==> src/rtl/word_capture_pkg.sv <==
// Shared types and constants for the word_capture block.
package word_capture_pkg;

  localparam int unsigned DROP_CNT_W = 16;

  typedef enum logic {
    ST_IDLE = 1'b0,
    ST_SEND = 1'b1
  } state_e;

  // Number of narrow beats needed to replay one captured word.
  function automatic int unsigned beats_of(input int unsigned data_w, input int unsigned out_w);
    return data_w / out_w;
  endfunction

endpackage

==> src/rtl/word_capture_if.sv <==
// Capture-side bus and beat stream of word_capture, grouped for port connection.
interface word_capture_if
  import word_capture_pkg::*;
#(
  parameter int unsigned DATA_W = 128,
  parameter int unsigned OUT_W  = 32,
  parameter int unsigned DEPTH  = 4
);
  localparam int unsigned CNT_W = $clog2(DEPTH) + 1;

  logic                  enable_i;
  logic                  clear_i;
  logic [DATA_W-1:0]     data_in_i;
  logic [OUT_W-1:0]      beat_data_o;
  logic                  beat_valid_o;
  logic                  beat_last_o;
  logic                  beat_ready_i;
  logic [CNT_W-1:0]      count_o;
  logic                  overflow_o;
  logic [DROP_CNT_W-1:0] drop_cnt_o;

  // Datapath / sink side: drives the monitored word and beat ready.
  modport master (
    output enable_i, clear_i, data_in_i, beat_ready_i,
    input  beat_data_o, beat_valid_o, beat_last_o, count_o, overflow_o, drop_cnt_o
  );

  // Capture block side.
  modport slave (
    input  enable_i, clear_i, data_in_i, beat_ready_i,
    output beat_data_o, beat_valid_o, beat_last_o, count_o, overflow_o, drop_cnt_o
  );

endinterface

==> src/rtl/word_capture_fifo.sv <==
// Generic synchronous FIFO with wrap-bit pointers and a registered occupancy count.
module word_capture_fifo #(
  parameter int unsigned DATA_W = 128,
  parameter int unsigned DEPTH  = 4
) (
  input  logic                       clk_i,
  input  logic                       reset_i,
  input  logic                       push,
  input  logic                       pop,
  input  logic                       flush,
  input  logic [DATA_W-1:0]          din,
  output logic [DATA_W-1:0]          dout,
  output logic                       full,
  output logic                       empty,
  output logic [$clog2(DEPTH):0]     count
);

  localparam int unsigned AW = $clog2(DEPTH);
  localparam int unsigned PW = AW + 1;

  logic [DATA_W-1:0] mem [DEPTH];
  logic [PW-1:0]     wptr_q;
  logic [PW-1:0]     rptr_q;
  logic [PW-1:0]     count_q;
  logic              do_push;
  logic              do_pop;

  assign full    = (wptr_q[AW] != rptr_q[AW]) && (wptr_q[AW-1:0] == rptr_q[AW-1:0]);
  assign empty   = (wptr_q == rptr_q);
  // A push into a full FIFO is still taken when the head leaves on the same edge.
  assign do_push = push && (!full || pop);
  assign do_pop  = pop && !empty;
  assign dout    = mem[rptr_q[AW-1:0]];
  assign count   = count_q;

  always_ff @(posedge clk_i or posedge reset_i) begin
    if (reset_i) begin
      wptr_q  <= '0;
      rptr_q  <= '0;
      count_q <= '0;
    end else if (flush) begin
      wptr_q  <= '0;
      rptr_q  <= '0;
      count_q <= '0;
    end else begin
      if (do_push) wptr_q <= wptr_q + PW'(1);
      if (do_pop)  rptr_q <= rptr_q + PW'(1);
      case ({do_push, do_pop})
        2'b10:   count_q <= count_q + PW'(1);
        2'b01:   count_q <= count_q - PW'(1);
        default: count_q <= count_q;
      endcase
    end
  end

  always_ff @(posedge clk_i) begin
    if (do_push && !flush) mem[wptr_q[AW-1:0]] <= din;
  end

endmodule

==> src/rtl/word_capture.sv <==
// Change-detecting word capture with FIFO buffering and LSB-first narrow beat replay.
// Optional feature: WORD_CAPTURE_DROP_CNT_EN enables the saturating dropped-word counter.
module word_capture
  import word_capture_pkg::*;
#(
  parameter int unsigned DATA_W = 128,
  parameter int unsigned OUT_W  = 32,
  parameter int unsigned DEPTH  = 4
) (
  input  logic          clk_i,
  input  logic          reset_i,
  word_capture_if.slave bus
);

  localparam int unsigned BEATS  = beats_of(DATA_W, OUT_W);
  localparam int unsigned BCNT_W = (BEATS > 1) ? $clog2(BEATS) : 1;
  localparam int unsigned CNT_W  = $clog2(DEPTH) + 1;

  state_e              state_q;
  state_e              state_d;
  logic [DATA_W-1:0]   prev_q;
  logic [DATA_W-1:0]   shreg_q;
  logic [DATA_W-1:0]   shreg_d;
  logic [DATA_W-1:0]   fifo_head;
  logic [BCNT_W-1:0]   bcnt_q;
  logic [BCNT_W-1:0]   bcnt_d;
  logic                last_q;
  logic                last_d;
  logic                overflow_q;
  logic                push_c;
  logic                pop_c;
  logic                drop_c;
  logic                fifo_full;
  logic                fifo_empty;
  logic [CNT_W-1:0]    fifo_count;

  assign push_c = bus.enable_i && !bus.clear_i && (bus.data_in_i != prev_q);
  assign drop_c = push_c && fifo_full && !pop_c;

  word_capture_fifo #(
    .DATA_W (DATA_W),
    .DEPTH  (DEPTH)
  ) u_fifo (
    .clk_i   (clk_i),
    .reset_i (reset_i),
    .push    (push_c),
    .pop     (pop_c),
    .flush   (bus.clear_i),
    .din     (bus.data_in_i),
    .dout    (fifo_head),
    .full    (fifo_full),
    .empty   (fifo_empty),
    .count   (fifo_count)
  );

  // Last sampled word; tracked even when the word itself is dropped.
  always_ff @(posedge clk_i or posedge reset_i) begin
    if (reset_i) begin
      prev_q     <= '0;
      overflow_q <= 1'b0;
    end else if (bus.clear_i) begin
      prev_q     <= '0;
      overflow_q <= 1'b0;
    end else begin
      if (bus.enable_i) prev_q <= bus.data_in_i;
      if (drop_c)       overflow_q <= 1'b1;
    end
  end

  always_ff @(posedge clk_i or posedge reset_i) begin
    if (reset_i) begin
      state_q <= ST_IDLE;
      shreg_q <= '0;
      bcnt_q  <= '0;
      last_q  <= 1'b0;
    end else begin
      state_q <= state_d;
      shreg_q <= shreg_d;
      bcnt_q  <= bcnt_d;
      last_q  <= last_d;
    end
  end

  // Replay FSM; a head load on the final accepted beat keeps words back-to-back.
  always_comb begin
    state_d = state_q;
    shreg_d = shreg_q;
    bcnt_d  = bcnt_q;
    last_d  = last_q;
    pop_c   = 1'b0;
    if (bus.clear_i) begin
      state_d = ST_IDLE;
      shreg_d = '0;
      bcnt_d  = '0;
      last_d  = 1'b0;
    end else begin
      case (state_q)
        ST_IDLE: pop_c = !fifo_empty;
        ST_SEND: begin
          if (bus.beat_ready_i) begin
            if (last_q) begin
              pop_c   = !fifo_empty;
              state_d = ST_IDLE;
              shreg_d = '0;
              bcnt_d  = '0;
              last_d  = 1'b0;
            end else begin
              shreg_d = shreg_q >> OUT_W;
              bcnt_d  = bcnt_q + BCNT_W'(1);
              last_d  = (bcnt_d == BCNT_W'(BEATS - 1));
            end
          end
        end
      endcase
      if (pop_c) begin
        state_d = ST_SEND;
        shreg_d = fifo_head;
        bcnt_d  = '0;
        last_d  = (BEATS == 1);
      end
    end
  end

  assign bus.beat_valid_o = (state_q == ST_SEND);
  assign bus.beat_data_o  = shreg_q[OUT_W-1:0];
  assign bus.beat_last_o  = last_q;
  assign bus.count_o      = fifo_count;
  assign bus.overflow_o   = overflow_q;

`ifdef WORD_CAPTURE_DROP_CNT_EN
  logic [DROP_CNT_W-1:0] drop_cnt_q;

  // Saturating count of words lost to a full FIFO.
  always_ff @(posedge clk_i or posedge reset_i) begin
    if (reset_i) begin
      drop_cnt_q <= '0;
    end else if (bus.clear_i) begin
      drop_cnt_q <= '0;
    end else if (drop_c && (drop_cnt_q != {DROP_CNT_W{1'b1}})) begin
      drop_cnt_q <= drop_cnt_q + DROP_CNT_W'(1);
    end
  end

  assign bus.drop_cnt_o = drop_cnt_q;
`else
  assign bus.drop_cnt_o = '0;
`endif

endmodule
==> src/flat_wrapper.sv <==
// flat-port wrapper written by rule: the top's interface ports become plain ports
module word_capture_flat import word_capture_pkg::*;
#(
  parameter int unsigned DATA_W = 128,
  parameter int unsigned OUT_W  = 32,
  parameter int unsigned DEPTH  = 4
)
  (clk_i, reset_i, bus_enable_i, bus_clear_i, bus_data_in_i, bus_beat_ready_i, bus_beat_data_o, bus_beat_valid_o, bus_beat_last_o, bus_count_o, bus_overflow_o, bus_drop_cnt_o);
  word_capture_if #(.DATA_W(DATA_W), .OUT_W(OUT_W), .DEPTH(DEPTH)) bus_i ();
  input  logic clk_i;
  input  logic reset_i;
  input wire logic [$bits(bus_i.enable_i)-1:0] bus_enable_i;
  input wire logic [$bits(bus_i.clear_i)-1:0] bus_clear_i;
  input wire logic [$bits(bus_i.data_in_i)-1:0] bus_data_in_i;
  input wire logic [$bits(bus_i.beat_ready_i)-1:0] bus_beat_ready_i;
  output wire logic [$bits(bus_i.beat_data_o)-1:0] bus_beat_data_o;
  output wire logic [$bits(bus_i.beat_valid_o)-1:0] bus_beat_valid_o;
  output wire logic [$bits(bus_i.beat_last_o)-1:0] bus_beat_last_o;
  output wire logic [$bits(bus_i.count_o)-1:0] bus_count_o;
  output wire logic [$bits(bus_i.overflow_o)-1:0] bus_overflow_o;
  output wire logic [$bits(bus_i.drop_cnt_o)-1:0] bus_drop_cnt_o;
  assign bus_i.enable_i = bus_enable_i;
  assign bus_i.clear_i = bus_clear_i;
  assign bus_i.data_in_i = bus_data_in_i;
  assign bus_i.beat_ready_i = bus_beat_ready_i;
  assign bus_beat_data_o = bus_i.beat_data_o;
  assign bus_beat_valid_o = bus_i.beat_valid_o;
  assign bus_beat_last_o = bus_i.beat_last_o;
  assign bus_count_o = bus_i.count_o;
  assign bus_overflow_o = bus_i.overflow_o;
  assign bus_drop_cnt_o = bus_i.drop_cnt_o;
  word_capture #(.DATA_W(DATA_W), .OUT_W(OUT_W), .DEPTH(DEPTH)) u_core (.clk_i(clk_i), .reset_i(reset_i), .bus(bus_i));
endmodule
==> config.mk <==
export PLATFORM = asap7
export DESIGN_NAME = word_capture_flat
export DESIGN_NICKNAME = d
export VERILOG_FILES = /design/src/rtl/word_capture_pkg.sv /design/src/rtl/word_capture_if.sv /design/src/rtl/word_capture_fifo.sv /design/src/rtl/word_capture.sv /design/src/flat_wrapper.sv
export SDC_FILE = /design/constraint.sdc
export NUM_CORES = 1
export LEC_CHECK = 0
export BUFFER_PORTS_ARGS = -buffer_cell BUFx2_ASAP7_75t_R
export CAP_MARGIN = 0
export CORE_ASPECT_RATIO = 1.4
export CORE_MARGIN = 0.75
export CORE_UTILIZATION = 48
export CORNER = BC
export CTS_CLUSTER_SIZE = 30
export DETAILED_ROUTE_END_ITERATION = 12
export HOLD_SLACK_MARGIN = 8.0
export PLACE_DENSITY = 0.67
export SYNTH_ARGS = -nofsm -noshare
export SYNTH_HDL_FRONTEND = slang
export SYNTH_SLANG_ARGS = --single-unit
export TNS_END_PERCENT = 1
==> constraint.sdc <==
# times in ps, capacitances in fF
create_clock -name clk_i -period 1623 [get_ports clk_i]
set_clock_uncertainty 20 [all_clocks]
set_input_delay 81.15 -clock clk_i [delete_from_list [all_inputs] [get_ports clk_i]]
set_output_delay 81.15 -clock clk_i [all_outputs]
set_load 1 [all_outputs]
---- Word level (Yosys, flattened, before mapping) ----
Memory sizes are Yosys's and may differ from the RTL's.
Cells that the tools add are included.
storage, ports and cells
  bits in registers ....................... 270
  RAM bits ................................ 512
  output and inout port bits .............. 54
  word-level logic and storage cells ...... 81
  memories ................................ 1
operators by class
  add/sub/neg operators ................... 5
  equal/unequal tests ..................... 7
  muxes and demuxes ....................... 37
  bitwise operators ....................... 1
  reduce and logical (&&, ||, !) cells .... 21
memories
  name               depth  width  rd ports  clocked after memory_dff  wr ports  RTL line                 source
  u_core.u_fifo.mem  4      128    1         0                         1         word_capture_fifo.sv:21  logic [DATA_W-1:0] mem [DEPTH];
operators with widths
  kind                                                                   count
  128-bit two-way mux                                                    6
  128-bit inequality test                                                1
  96-bit two-way mux                                                     1
  1-bit two-way mux                                                      18
  3-bit two-way mux                                                      5
  2-bit two-way mux                                                      5
  3-bit by 1-bit adder with 3-bit output, second input constant          3
  3-bit nonzero test                                                     3
  1-bit logical AND                                                      8
  2-bit nonzero test                                                     4
  3-bit one-hot mux with 2 select lines                                  1
  2-bit equality test, second input constant                             2
  1-bit zero test                                                        4
  3-bit equality test                                                    1
  3-bit by 1-bit subtractor with 3-bit output, second input constant     1
  2-bit by 1-bit adder with 2-bit output, second input constant          1
  2-bit by 1-bit equality test with 1-bit output, second input constant  1
  2-bit equality test                                                    1
  1-bit one-hot mux with 2 select lines                                  1
  2-bit AND reduction                                                    1
  1-bit logical OR                                                       1
  1-bit inequality test                                                  1
  1-bit inverter                                                         1

---- Logic depth before layout (Yosys ltp) ----
Gate-level depths: netlist (run 1).
  depth in word-level cells ............... 12
  mapped depth ............................ 11
  gate-level depth less buffers ........... 8

---- Hierarchy ----
A second synthesis (run 1) with hierarchy kept.
unflattened totals
  cell total of the unflattened synthesis .. 3958
  area, all modules ....................... 556.140 µm²
modules (own cells, without submodules)
  module             instances  cells each  area an instance (µm²)  sequential area each (µm²)
  word_capture_fifo  1          2595        345.138                 152.711
  word_capture       1          1363        211.002                 98.940

---- Worst setup path after synthesis (run 1) ----
No wires, ideal clock.
  path type ............................... input port to flip-flop
  start ................................... input port bus_data_in_i[35]
  end ..................................... memory u_core.u_fifo.mem[1][100]
  setup time .............................. 15.1 ps
  arrival ................................. 299.7 ps
  setup slack ............................. 1288.2 ps
  stages .................................. 10
  cell sequence ........................... XOR2x2 AND4x1 AND5x1 AND3x1 AND4x1 OR5x1 BUFx2 BUFx3 BUFx2 OA21x2
between the ends
  cells in the longest elaborated chain, start to end .. 6
ends and longest elaborated chain
  what                                     RTL line                 source
  from (decl)                              flat_wrapper.sv:14       input wire logic [$bits(bus_i.data_in_i)-1:0] bus_data_in_i;
  128-bit inequality test                  word_capture.sv:37       assign push_c = bus.enable_i && !bus.clear_i && (bus.data_in_i != prev_q);
  1-bit logical AND                        word_capture.sv:37
  1-bit logical AND                        word_capture_fifo.sv:31  assign do_push = push && (!full || pop);
  1-bit logical AND                        word_capture_fifo.sv:57  if (do_push && !flush) mem[wptr_q[AW-1:0]] <= din;
  1-bit two-way mux                        word_capture_fifo.sv:57
  1-bit two-way mux (not written as such)  word_capture_fifo.sv:57
  to (decl)                                word_capture_fifo.sv:21
No other way between the ends.

---- Worst setup path after layout (run 1) ----
  start ................................... register u_core.u_fifo.rptr_q[0]
  end ..................................... memory u_core.u_fifo.mem[3][62]
between the ends
  cells in the longest elaborated chain, start to end .. 12
  elaborated cells on any way between the ends .. 15
  classes of those cells .................. 2 x eq/ne; 7 x mux; 6 x reduce/logical
ends and longest elaborated chain
  what                                         RTL line                                 source
  from (decl)                                  word_capture_fifo.sv:23                  logic [PW-1:0] rptr_q;
  from (signal assigned)                       word_capture_fifo.sv:47                  if (do_pop) rptr_q <= rptr_q + PW'(1);
  3-bit equality test                          word_capture_fifo.sv:29                  assign empty = (wptr_q == rptr_q);
  1-bit zero test                              word_capture.sv:98, word_capture.sv:102
  1-bit two-way mux                            word_capture.sv:101                      if (last_q) begin
  1-bit two-way mux                            word_capture.sv:100                      if (bus.beat_ready_i) begin
  1-bit one-hot mux with 2 select lines        word_capture.sv:97                       case (state_q)
  1-bit two-way mux (2 in a row)               word_capture.sv:91                       if (bus.clear_i) begin
  1-bit logical OR (*)                         word_capture_fifo.sv:31
  1-bit logical AND (*)                        word_capture_fifo.sv:31
  1-bit logical AND (*)                        word_capture_fifo.sv:57
  1-bit two-way mux (*)                        word_capture_fifo.sv:57
  1-bit two-way mux (not written as such) (*)  word_capture_fifo.sv:57
Every way passes the cells marked *; elsewhere a longest branch is shown, timed or not. The select of a mux whose other input is x is not followed.

==> results of run 1 <==
## cell usage after synthesis, drive strengths merged, types with 99 or more instances
cell type | number | area, um^2
OR3 | 131 | 11.5
INV | 433 | 18.9
AO21 | 166 | 14.5
DFFASRHQN | 270 | 102
OA21 | 426 | 43.5
AND3 | 137 | 12.0
OAI21 | 99 | 11.5
BUF | 370 | 29.0
OA211 | 448 | 52.3
DFFHQN | 512 | 149
NAND2 | 617 | 54.0
## where the power goes
part           switching (W)  internal [W]
registers           0.000129      0.000949
logic               0.000415      0.000446
clock network       0.000257      0.000268
## stage by stage
stage | hold WS [ps] | total power, W | std cells | worst slack, ps
final | 11.9 | 0.00247 | 4657 | 927
after global routing | 8.23 | 0.00252 | 4657 | 940
after CTS | 8.21 | 0.00246 | 4656 | 998
after global placement | 17.4 | 0.00194 | 4462 | 1008
after detailed placement | 17.9 | 0.00194 | 4462 | 1001
after floorplan | 16.4 | 0.00182 | 4260 | 1007
## critical path: cells and delay by family (launching register included)
| family | cells | cell delay [ps] |
|---|---|---|
| AO/OA/AOI/OAI | 1 | 20 |
| XOR/XNOR | 1 | 51 |
| buffers and inverters | 2 | 98 |
| flip-flops | 1 | 125 |
| AND/OR/NAND/NOR | 5 | 224 |
## cell families after synthesis
family,count (synthesis),share of synthesized area [%]
buffers and inverters,803,8.77
AO/OA/AOI/OAI,1272,25.3
XOR/XNOR,133,3.96
AND/OR/NAND/NOR,984,16.0
other,2,0.0160
flip-flops,782,46.0
## sequential cells by signal (all words and copies together), names as in the netlist
| register | flops |
|---|---|
| u_core.bcnt_q | 2 |
| u_core.bus.beat_last_o | 1 |
| u_core.bus.beat_valid_o | 1 |
| u_core.bus.overflow_o | 1 |
| u_core.prev_q | 128 |
| u_core.shreg_q | 128 |
| u_core.u_fifo.count | 3 |
| u_core.u_fifo.mem | 512 |
| u_core.u_fifo.rptr_q | 3 |
| u_core.u_fifo.wptr_q | 3 |
## metal layers
layer | track usage (%) | routed length [um] | up-vias
M2 | 30.6 | 5060 | 21231
M6 | 0 | 0 | 0
M3 | 27.9 | 7040 | 2336
M7 | 0 | 0 | -
M1 | - | - | 13536
M4 | 2.10 | 1290 | 163
M5 | 1.34 | 191 | 0
## final cells by class
type / count / area, um^2
clock buffer: 61 / 15.5
clock inverter: 9 / 0.933
fill: 5826 / 548
inverter: 433 / 19.0
multi-input combinational: 2389 / 248
sequential: 782 / 252
tap: 368 / 10.7
tie: 286 / 12.5
timing repair buffer: 329 / 25.7
## timing repair
item | CTS | global route
hold buffers | 124 | 0
setup buffers | 0 | 0
hold endpoints to repair | 304 | 0
## worst min-delay path by stage
| stage | from | endpoint | slack, ps | cells after the start |
|---|---|---|---|---|
| after floorplan | u_core.shreg_q[100] | u_core.shreg_q[100] | 16 | 1 |
| after global placement | u_core.shreg_q[117] | u_core.shreg_q[117] | 17 | 1 |
| after detailed placement | u_core.shreg_q[105] | u_core.shreg_q[105] | 18 | 1 |
| after CTS | bus_data_in_i[108] | u_core.u_fifo.mem[3][108] | 8 | 2 |
| after global routing | reset_i | u_core.shreg_q[10] | 8 | 2 |
| final | reset_i | u_core.shreg_q[7] | 12 | 2 |
## placed cells by master, fill, tap and decap left out, types with 6 or more instances in the layout
master / instances
AND2x2: 40
AND3x1: 136
AND4x1: 25
AND5x1: 6
AO21x1: 166
AOI21x1: 97
BUFx12: 6
BUFx16f: 37
BUFx2: 300
BUFx3: 17
BUFx6f: 17
BUFx8: 10
DFFASRHQNx1: 270
DFFHQNx1: 512
INVx1: 430
INVx3: 6
NAND2x1: 616
OA211x2: 448
OA21x2: 426
OAI21x1: 99
OAI22x1: 32
OR3x1: 130
OR4x1: 9
TIEHIx1: 270
TIELOx1: 16
XNOR2x1: 21
XNOR2x2: 15
XOR2x2: 96
==> results_dict.tcl, run 1 <==
set metrics [dict create \
    outcome "finished with violations" \
    violations "max-slew violations" \
    post_drt_wl_per_cell_um 2.92 \
    final_hold_viol_count 0 \
    arrival_ps 738 \
    hpwl_um 8710 \
    die_h_um 41.5 \
    clk_pin_slew_worst_paths_ps 15 \
    path_class "register to register" \
    max_stage_delay_ps 125 \
    end_kind "register" \
    cts_buffer_depth 3 \
    worstRegToRegCells 9 \
    fin_util_pct 51.6 \
    place_area_um2 558 \
    cts_tree "done" \
    synth_area_um2 547 \
    start_util_pct 48.4 \
    vias 37266 \
    r2r_start "u_core.u_fifo.rptr_q[0]" \
    grt_pass1_wl_um 19700 \
    max_freq_ghz 1.44 \
    maxSlewHeadroom_pct -18.5 \
    cp_slowest_cell "DFFASRHQNx1" \
    gr-total-overflow 0 \
    drive_gt1_share_pct 33.6 \
    htreeDepth 2 \
    synth_seq_cells 782 \
    numClockSinks 782 \
    yosysSeqAreaShare_pct 46.0 \
    ir_drop_uv 1490 \
    fin_crit_sh_pct 42.9 \
    grt_use_total_pct 12.8 \
    synthArstFlopShare_pct 34.5 \
    yosys_warnings 1 \
    dieArea_um2 1250 \
    drc_errors 0 \
    clk_root_buffer_cell "BUFx8" \
    synth_cells 3976 \
    path_cells "XNOR2x2 -> NAND3x2 -> NAND3x2 -> AND4x1 -> OR5x2 -> BUFx6f -> BUFx6f -> NAND2x1 -> OA21x2" \
    rows 147 \
    grt_pass1_vias 31931 \
    p_leak_nw 321 \
    design_area_um2 584 \
    cp_max_fo 92 \
    io_buffers 170 \
    max_cap_violations 0 \
    ctsResizeCount 0 \
    cp-start-kind "register" \
    rrSetupSlack_ps 927 \
    hp-class "input port to asynchronous set/reset pin" \
    yosysUniqueCellTypes 36 \
    startpoint "u_core.u_fifo.rptr_q[0]" \
    viasPerCell 8.00 \
    first_pass_iters 6 \
    finalSetupTns_ps 0 \
    required_ps 1665 \
    drt_iter0_drc 869 \
    p_per_area_nw_per_um2 4220 \
    die_w_um 30.0 \
    worstMarginPinSlew_ps 379 \
    antennaDiodeCount 0 \
    cts_made_buffers 38 \
    grt_max_degree 125 \
    io_pins 187 \
    endpoint "u_core.u_fifo.mem[3][62]" \
    nets 4392 \
    avgSynthCellArea_um2 0.138 \
    r2r_end "u_core.u_fifo.mem[3][62]" \
    finalSetupViolCount 0 \
    finalMaxSlewViolations 58 \
    rsz0062_at_grt "false" \
    coreArea_um2 1130 \
    syn_to_final_growth_pct 6.69 \
    fin_crit_ps 696 \
    insertion_delay_ps 79 \
    drt_wl_total_um 13600 \
    ys.flop_type "DFFHQNx1" \
    drtAntennaViolNets 0 \
    routabilityCongestion 0.569 \
]
Note: power is estimated with default switching activity, not from simulation.
==> inputs of run 2 (changes only) <==
==> constraint.sdc (replaced) <==
# times in ps, capacitances in fF
create_clock -name clk_i -period 650 [get_ports clk_i]
set_clock_uncertainty 20 [all_clocks]
set_input_delay 32.5 -clock clk_i [delete_from_list [all_inputs] [get_ports clk_i]]
set_output_delay 32.5 -clock clk_i [all_outputs]
set_load 1 [all_outputs]
==> results_dict.tcl, run 2 (synthesis gave the netlist of run 1 again) <==
set metrics [dict create \
    outcome "finished with violations" \
    violations "max-slew violations" \
    final_common_cell "BUFx2" \
    io_pins 187 \
    cts_made_buffers 39 \
    path_class "register to register" \
    start_util_pct 48.4 \
    finalMaxSlewViolations 119 \
    largest_reg_flops 512 \
    p_clk_share_pct 20.9 \
    hold_slack_ps 13.0 \
    numClockSinks 782 \
    vias 40836 \
    cp_max_fo 78 \
    crit_top_cell "NAND3x2" \
    required_ps 695 \
    first_pass_iters 4 \
    p_leak_nw 356 \
    ir_drop_uv 3600 \
    arrival_ps 610 \
    grt_use_total_pct 14.1 \
    path_delay_family "simple AND/OR/NAND/NOR gates" \
    htreeDepth 2 \
    gr-total-overflow 0 \
    m4_length_um 1620 \
    drt_wl_total_um 14900 \
    finalSetupTns_ps 0 \
    p_int_w 0.00425 \
    finalSetupViolCount 0 \
    hpwl_um 8910 \
    antennaDiodeCount 0 \
    routedLengthm2_um 5250 \
    post_drt_wl_per_cell_um 2.79 \
    grt_pass1_vias 35051 \
    routabilityCongestion 0.573 \
    hp-class "input port to register" \
    cts_buffer_depth 3 \
    syn_to_final_growth_pct 15.7 \
    grt_max_degree 126 \
    drtAntennaViolNets 0 \
    rsz0062_at_grt "false" \
    p_comb_share_pct 36.5 \
    ctsResizeCount 0 \
    place_area_um2 561 \
    worstMarginPinSlew_ps 363 \
    design_area_um2 633 \
    nets 5060 \
    path_cells "XNOR2x2 -> NAND3x2 -> NAND3x2 -> AND4x1 -> OR5x2 -> BUFx24 -> BUFx16f -> NAND2x1 -> OA21x2 -> BUFx2" \
    die_h_um 41.5 \
    insertion_delay_ps 78 \
    grt_pass1_wl_um 21500 \
    p_sw_w 0.00207 \
    final_hold_viol_count 0 \
    wl_m3_um 7760 \
    seqPwrFrac_pct 42.6 \
    end_kind "register" \
    fin_crit_ps 565 \
    maxSlewHeadroom_pct -13.3 \
    p_per_area_nw_per_um2 9980 \
    ctsHoldBuffers 766 \
    cts_tree "done" \
    clk_root_buffer_cell "BUFx8" \
    max_cap_violations 0 \
    drive_gt1_share_pct 42.5 \
    drc_errors 0 \
    coreArea_um2 1130 \
    rows 147 \
    die_w_um 30.0 \
    drt_iter0_drc 937 \
    viasPerCell 7.67 \
    crit_buf_inv 3 \
    dieArea_um2 1250 \
    mostFrequentLayoutCells "BUFx2, NAND2x1, DFFHQNx1" \
    postCtsSetupBuffers 0 \
    p_sw_share_pct 32.7 \
    io_buffers 170 \
    clk_pin_slew_worst_paths_ps 15 \
    fin_crit_sh_pct 86.9 \
    cp_slowest_cell "OR5x2" \
    cp-start-kind "register" \
    max_stage_delay_ps 86 \
    max_freq_ghz 1.77 \
]
-- run 2: path summary, 6_finish.rpt --
check / start / endpoint / slack, ps / cells after the start
min in group asynchronous: reset_i / u_core.shreg_q[7] / 14 / 8
worst min register to register: u_core.shreg_q[112] / u_core.shreg_q[112] / 18 / 1
worst min-delay path: bus_data_in_i[119] / u_core.u_fifo.mem[3][119] / 13 / 6
worst max register to register: u_core.u_fifo.rptr_q[1] / u_core.u_fifo.mem[1][22] / 85 / 10
worst max-delay path: u_core.u_fifo.rptr_q[1] / u_core.u_fifo.mem[1][22] / 85 / 10
max in group asynchronous: reset_i / u_core.prev_q[54] / 505 / 8
-- run 2: power groups by stage --
stage	Sequential [W]	Combinational, W	Clock, W
final	0.00269	0.00231	0.00132
after CTS	0.00269	0.00227	0.00132
after floorplan	0.00269	0.00185	0
after global routing	0.00271	0.00238	0.00137
after global placement	0.00274	0.00209	0
after detailed placement	0.00274	0.00210	0
-- run 2: per-stage QoR --
step	setup slack, ps	instances	total power, W	utilization (%)
CTS	178	5324	0.00628	55.9
floorplan	82.9	4260	0.00454	-
finish	85.5	5325	0.00632	56.0
global route	149	5325	0.00646	56.0
global placement	153	4487	0.00483	49.6
detailed placement	149	4487	0.00484	49.6
-- run 2: metal layers --
| metal | part of all wire [%] | up-vias | track usage [%] |
|---|---|---|---|
| M6 | 0 | 0 | 0 |
| M2 | 35 | 23055 | 33.3 |
| M5 | 1.7 | 0 | 1.75 |
| M1 | - | 14869 | - |
| M4 | 11 | 183 | 2.50 |
| M7 | 0 | - | 0 |
| M3 | 52 | 2729 | 30.6 |
-- run 2: cell type report --
type                    instances  area [um^2]
well taps                     368         10.7
clock inverters                14         1.30
multi-input cells            2389          248
repair buffers                996         75.1
tie cells                     286         12.5
clock buffers                  57         15.1
fillers                      5925          498
inverters                     433         19.0
flip-flops and latches        782          252
-- run 2: tightest hold or removal path: cells and delay by family --
| family | cells | cell delay (ps) |
|---|---|---|
| AO/OA/AOI/OAI | 1 | 18 |
| buffers and inverters | 5 | 69 |
==> inputs of run 3 (changes only) <==
--- a/config.mk
+++ b/config.mk
@@ -8,13 +8,12 @@
 export BUFFER_PORTS_ARGS = -buffer_cell BUFx2_ASAP7_75t_R
 export CAP_MARGIN = 0
 export CORE_ASPECT_RATIO = 1.4
-export CORE_MARGIN = 0.75
-export CORE_UTILIZATION = 48
+export CORE_MARGIN = 2
+export CORE_UTILIZATION = 40
 export CORNER = BC
 export CTS_CLUSTER_SIZE = 30
 export DETAILED_ROUTE_END_ITERATION = 12
 export HOLD_SLACK_MARGIN = 8.0
-export PLACE_DENSITY = 0.67
 export SYNTH_ARGS = -nofsm -noshare
 export SYNTH_HDL_FRONTEND = slang
 export SYNTH_SLANG_ARGS = --single-unit
==> results_dict.tcl, run 3 (synthesis gave the netlist of run 1 again) <==
set metrics [dict create \
    grt_max_degree 143 \
    max_freq_ghz 2.08 \
    wl_m3_um 8090 \
    p_int_w 0.00451 \
    antennaDiodeCount 0 \
    maxSlewHeadroom_pct -8.95 \
    grt_pass1_vias 35001 \
    clk_pin_slew_worst_paths_ps 20 \
    p_sw_w 0.00208 \
    seqPwrFrac_pct 40.9 \
    insertion_delay_ps 73 \
    cp_max_fo 42 \
    p_comb_share_pct 34.8 \
    r2r_end "u_core.u_fifo.mem[1][58]" \
    vias 40430 \
    path_class "register to register" \
    coreArea_um2 1360 \
    cp-start-kind "register" \
    path_delay_family "simple AND/OR/NAND/NOR gates" \
    m4_length_um 1450 \
    die_w_um 35.3 \
    max_stage_delay_ps 93 \
    gr-total-overflow 0 \
    syn_to_final_growth_pct 16.0 \
    p_clk_share_pct 24.3 \
    p_leak_nw 358 \
    violations "max-slew violations" \
    ir_drop_uv 4980 \
    max_cap_violations 0 \
    rrSetupSlack_ps 169 \
    routedLengthm2_um 5940 \
    dieArea_um2 1680 \
    viasPerCell 7.63 \
    preCtsSetupSlack_ps 172 \
    finalMaxSlewViolations 41 \
    cts_buffer_depth 3 \
    routabilityCongestion 0.596 \
    post_drt_wl_per_cell_um 2.99 \
    hp-class "input port to register" \
    grt_pass1_wl_um 22700 \
    cts_made_buffers 40 \
    worstMarginPinSlew_ps 349 \
    htreeDepth 2 \
    rows 161 \
    largest_reg_flops 512 \
    fin_util_pct 46.8 \
    final_common_cell "BUFx2" \
    instances_no_fill 5296 \
    numClockSinks 782 \
    finalSetupViolCount 0 \
    final_hold_viol_count 0 \
    start_util_pct 40.3 \
    crit_buf_inv 2 \
    first_pass_iters 4 \
    drtAntennaViolNets 0 \
    arrival_ps 521 \
    ctsResizeCount 0 \
    hold_slack_ps 14.6 \
    crit_top_cell "NAND3x2" \
    path_cells "XNOR2x2 -> NAND3x2 -> NAND3x2 -> AND4x1 -> OR5x2 -> BUFx6f -> NAND2x1 -> OA21x2 -> BUFx2" \
    io_pins 187 \
    finalSetupTns_ps 0 \
    fin_crit_sh_pct 74.0 \
    grt_use_total_pct 11.0 \
    setup_ws_ps 169 \
    fin_crit_ps 481 \
    required_ps 690 \
    outcome "finished with violations" \
    drc_errors 0 \
    p_sw_share_pct 31.6 \
    cts_tree "done" \
    die_h_um 47.8 \
    hpwl_um 9530 \
    worstRegToRegCells 9 \
    io_buffers 170 \
    rsz0062_at_grt "false" \
    clk_root_buffer_cell "BUFx16f" \
    cp_slowest_cell "OR5x2" \
    worstHoldPathCells 6 \
    p_per_area_nw_per_um2 10400 \
    drive_gt1_share_pct 41.8 \
    end_kind "register" \
    r2r_start "u_core.u_fifo.rptr_q[1]" \
    drt_wl_total_um 15800 \
    drt_iter0_drc 1002 \
    min_from "bus_data_in_i[113]" \
    mostFrequentLayoutCells "BUFx2, NAND2x1, DFFHQNx1" \
    hold-path-endpoint "u_core.u_fifo.mem[1][113]" \
    nets 4996 \
    placed_cells 4510 \
]
==> run 3: area by class of cell <==
type                    instances  area (um^2)
clock buffers                  60         20.3
inverters                     433         19.0
multi-input cells            2389          248
clock inverters                12         1.25
fillers                      6943          722
well taps                     403         11.8
repair buffers                931         70.6
tie cells                     286         12.5
flip-flops and latches        782          252
==> run 3: how the worst max path moves through the flow <==
stage,slack [ps],to,cells past startpoint,startpoint
global placement,174,u_core.u_fifo.mem[2][66],8,u_core.u_fifo.rptr_q[1]
floorplan,83,u_core.bcnt_q[0],1,reset_i
CTS,173,u_core.u_fifo.mem[2][66],8,u_core.u_fifo.rptr_q[1]
global route,157,u_core.u_fifo.mem[2][66],8,u_core.u_fifo.rptr_q[1]
detailed placement,172,u_core.u_fifo.mem[2][65],8,u_core.u_fifo.rptr_q[1]
finish,169,u_core.u_fifo.mem[1][58],9,u_core.u_fifo.rptr_q[1]
==> run 3: tightest hold or removal path, delay by kind of cell <==
family	cells	cell delay, ps
buffers and inverters	5	69
AO/OA/AOI/OAI	1	17
==> run 3: layer usage <==
layer	up-vias	track usage, %	share of wire, %
M1	14743	-	-
M2	23158	25.7	38
M3	2329	23.6	51
M4	200	2.07	9.2
M5	0	1.70	2.2
M6	0	0	0
M7	-	0	0
==> run 3: per-stage QoR <==
stage / power, W / area [um^2]
floorplan: 0.00454 / 560
global placement: 0.00485 / 561
detailed placement: 0.00486 / 561
CTS: 0.00657 / 634
global route: 0.00675 / 635
finish: 0.00659 / 635
==> run 3: power groups by stage <==
stage | sequential [W] | clock, W | combinational (W)
CTS | 0.00269 | 0.00161 | 0.00227
detailed placement | 0.00274 | 0 | 0.00212
finish | 0.00269 | 0.00160 | 0.00229
global route | 0.00271 | 0.00165 | 0.00239
floorplan | 0.00269 | 0 | 0.00185
global placement | 0.00274 | 0 | 0.00211
==> run 3: what timing repair did <==
item,4_1_cts,5_1_grt
endpoints found under the setup margin,0,0
hold endpoints to repair,724,0
hold buffers,712,0
setup buffers,0,0
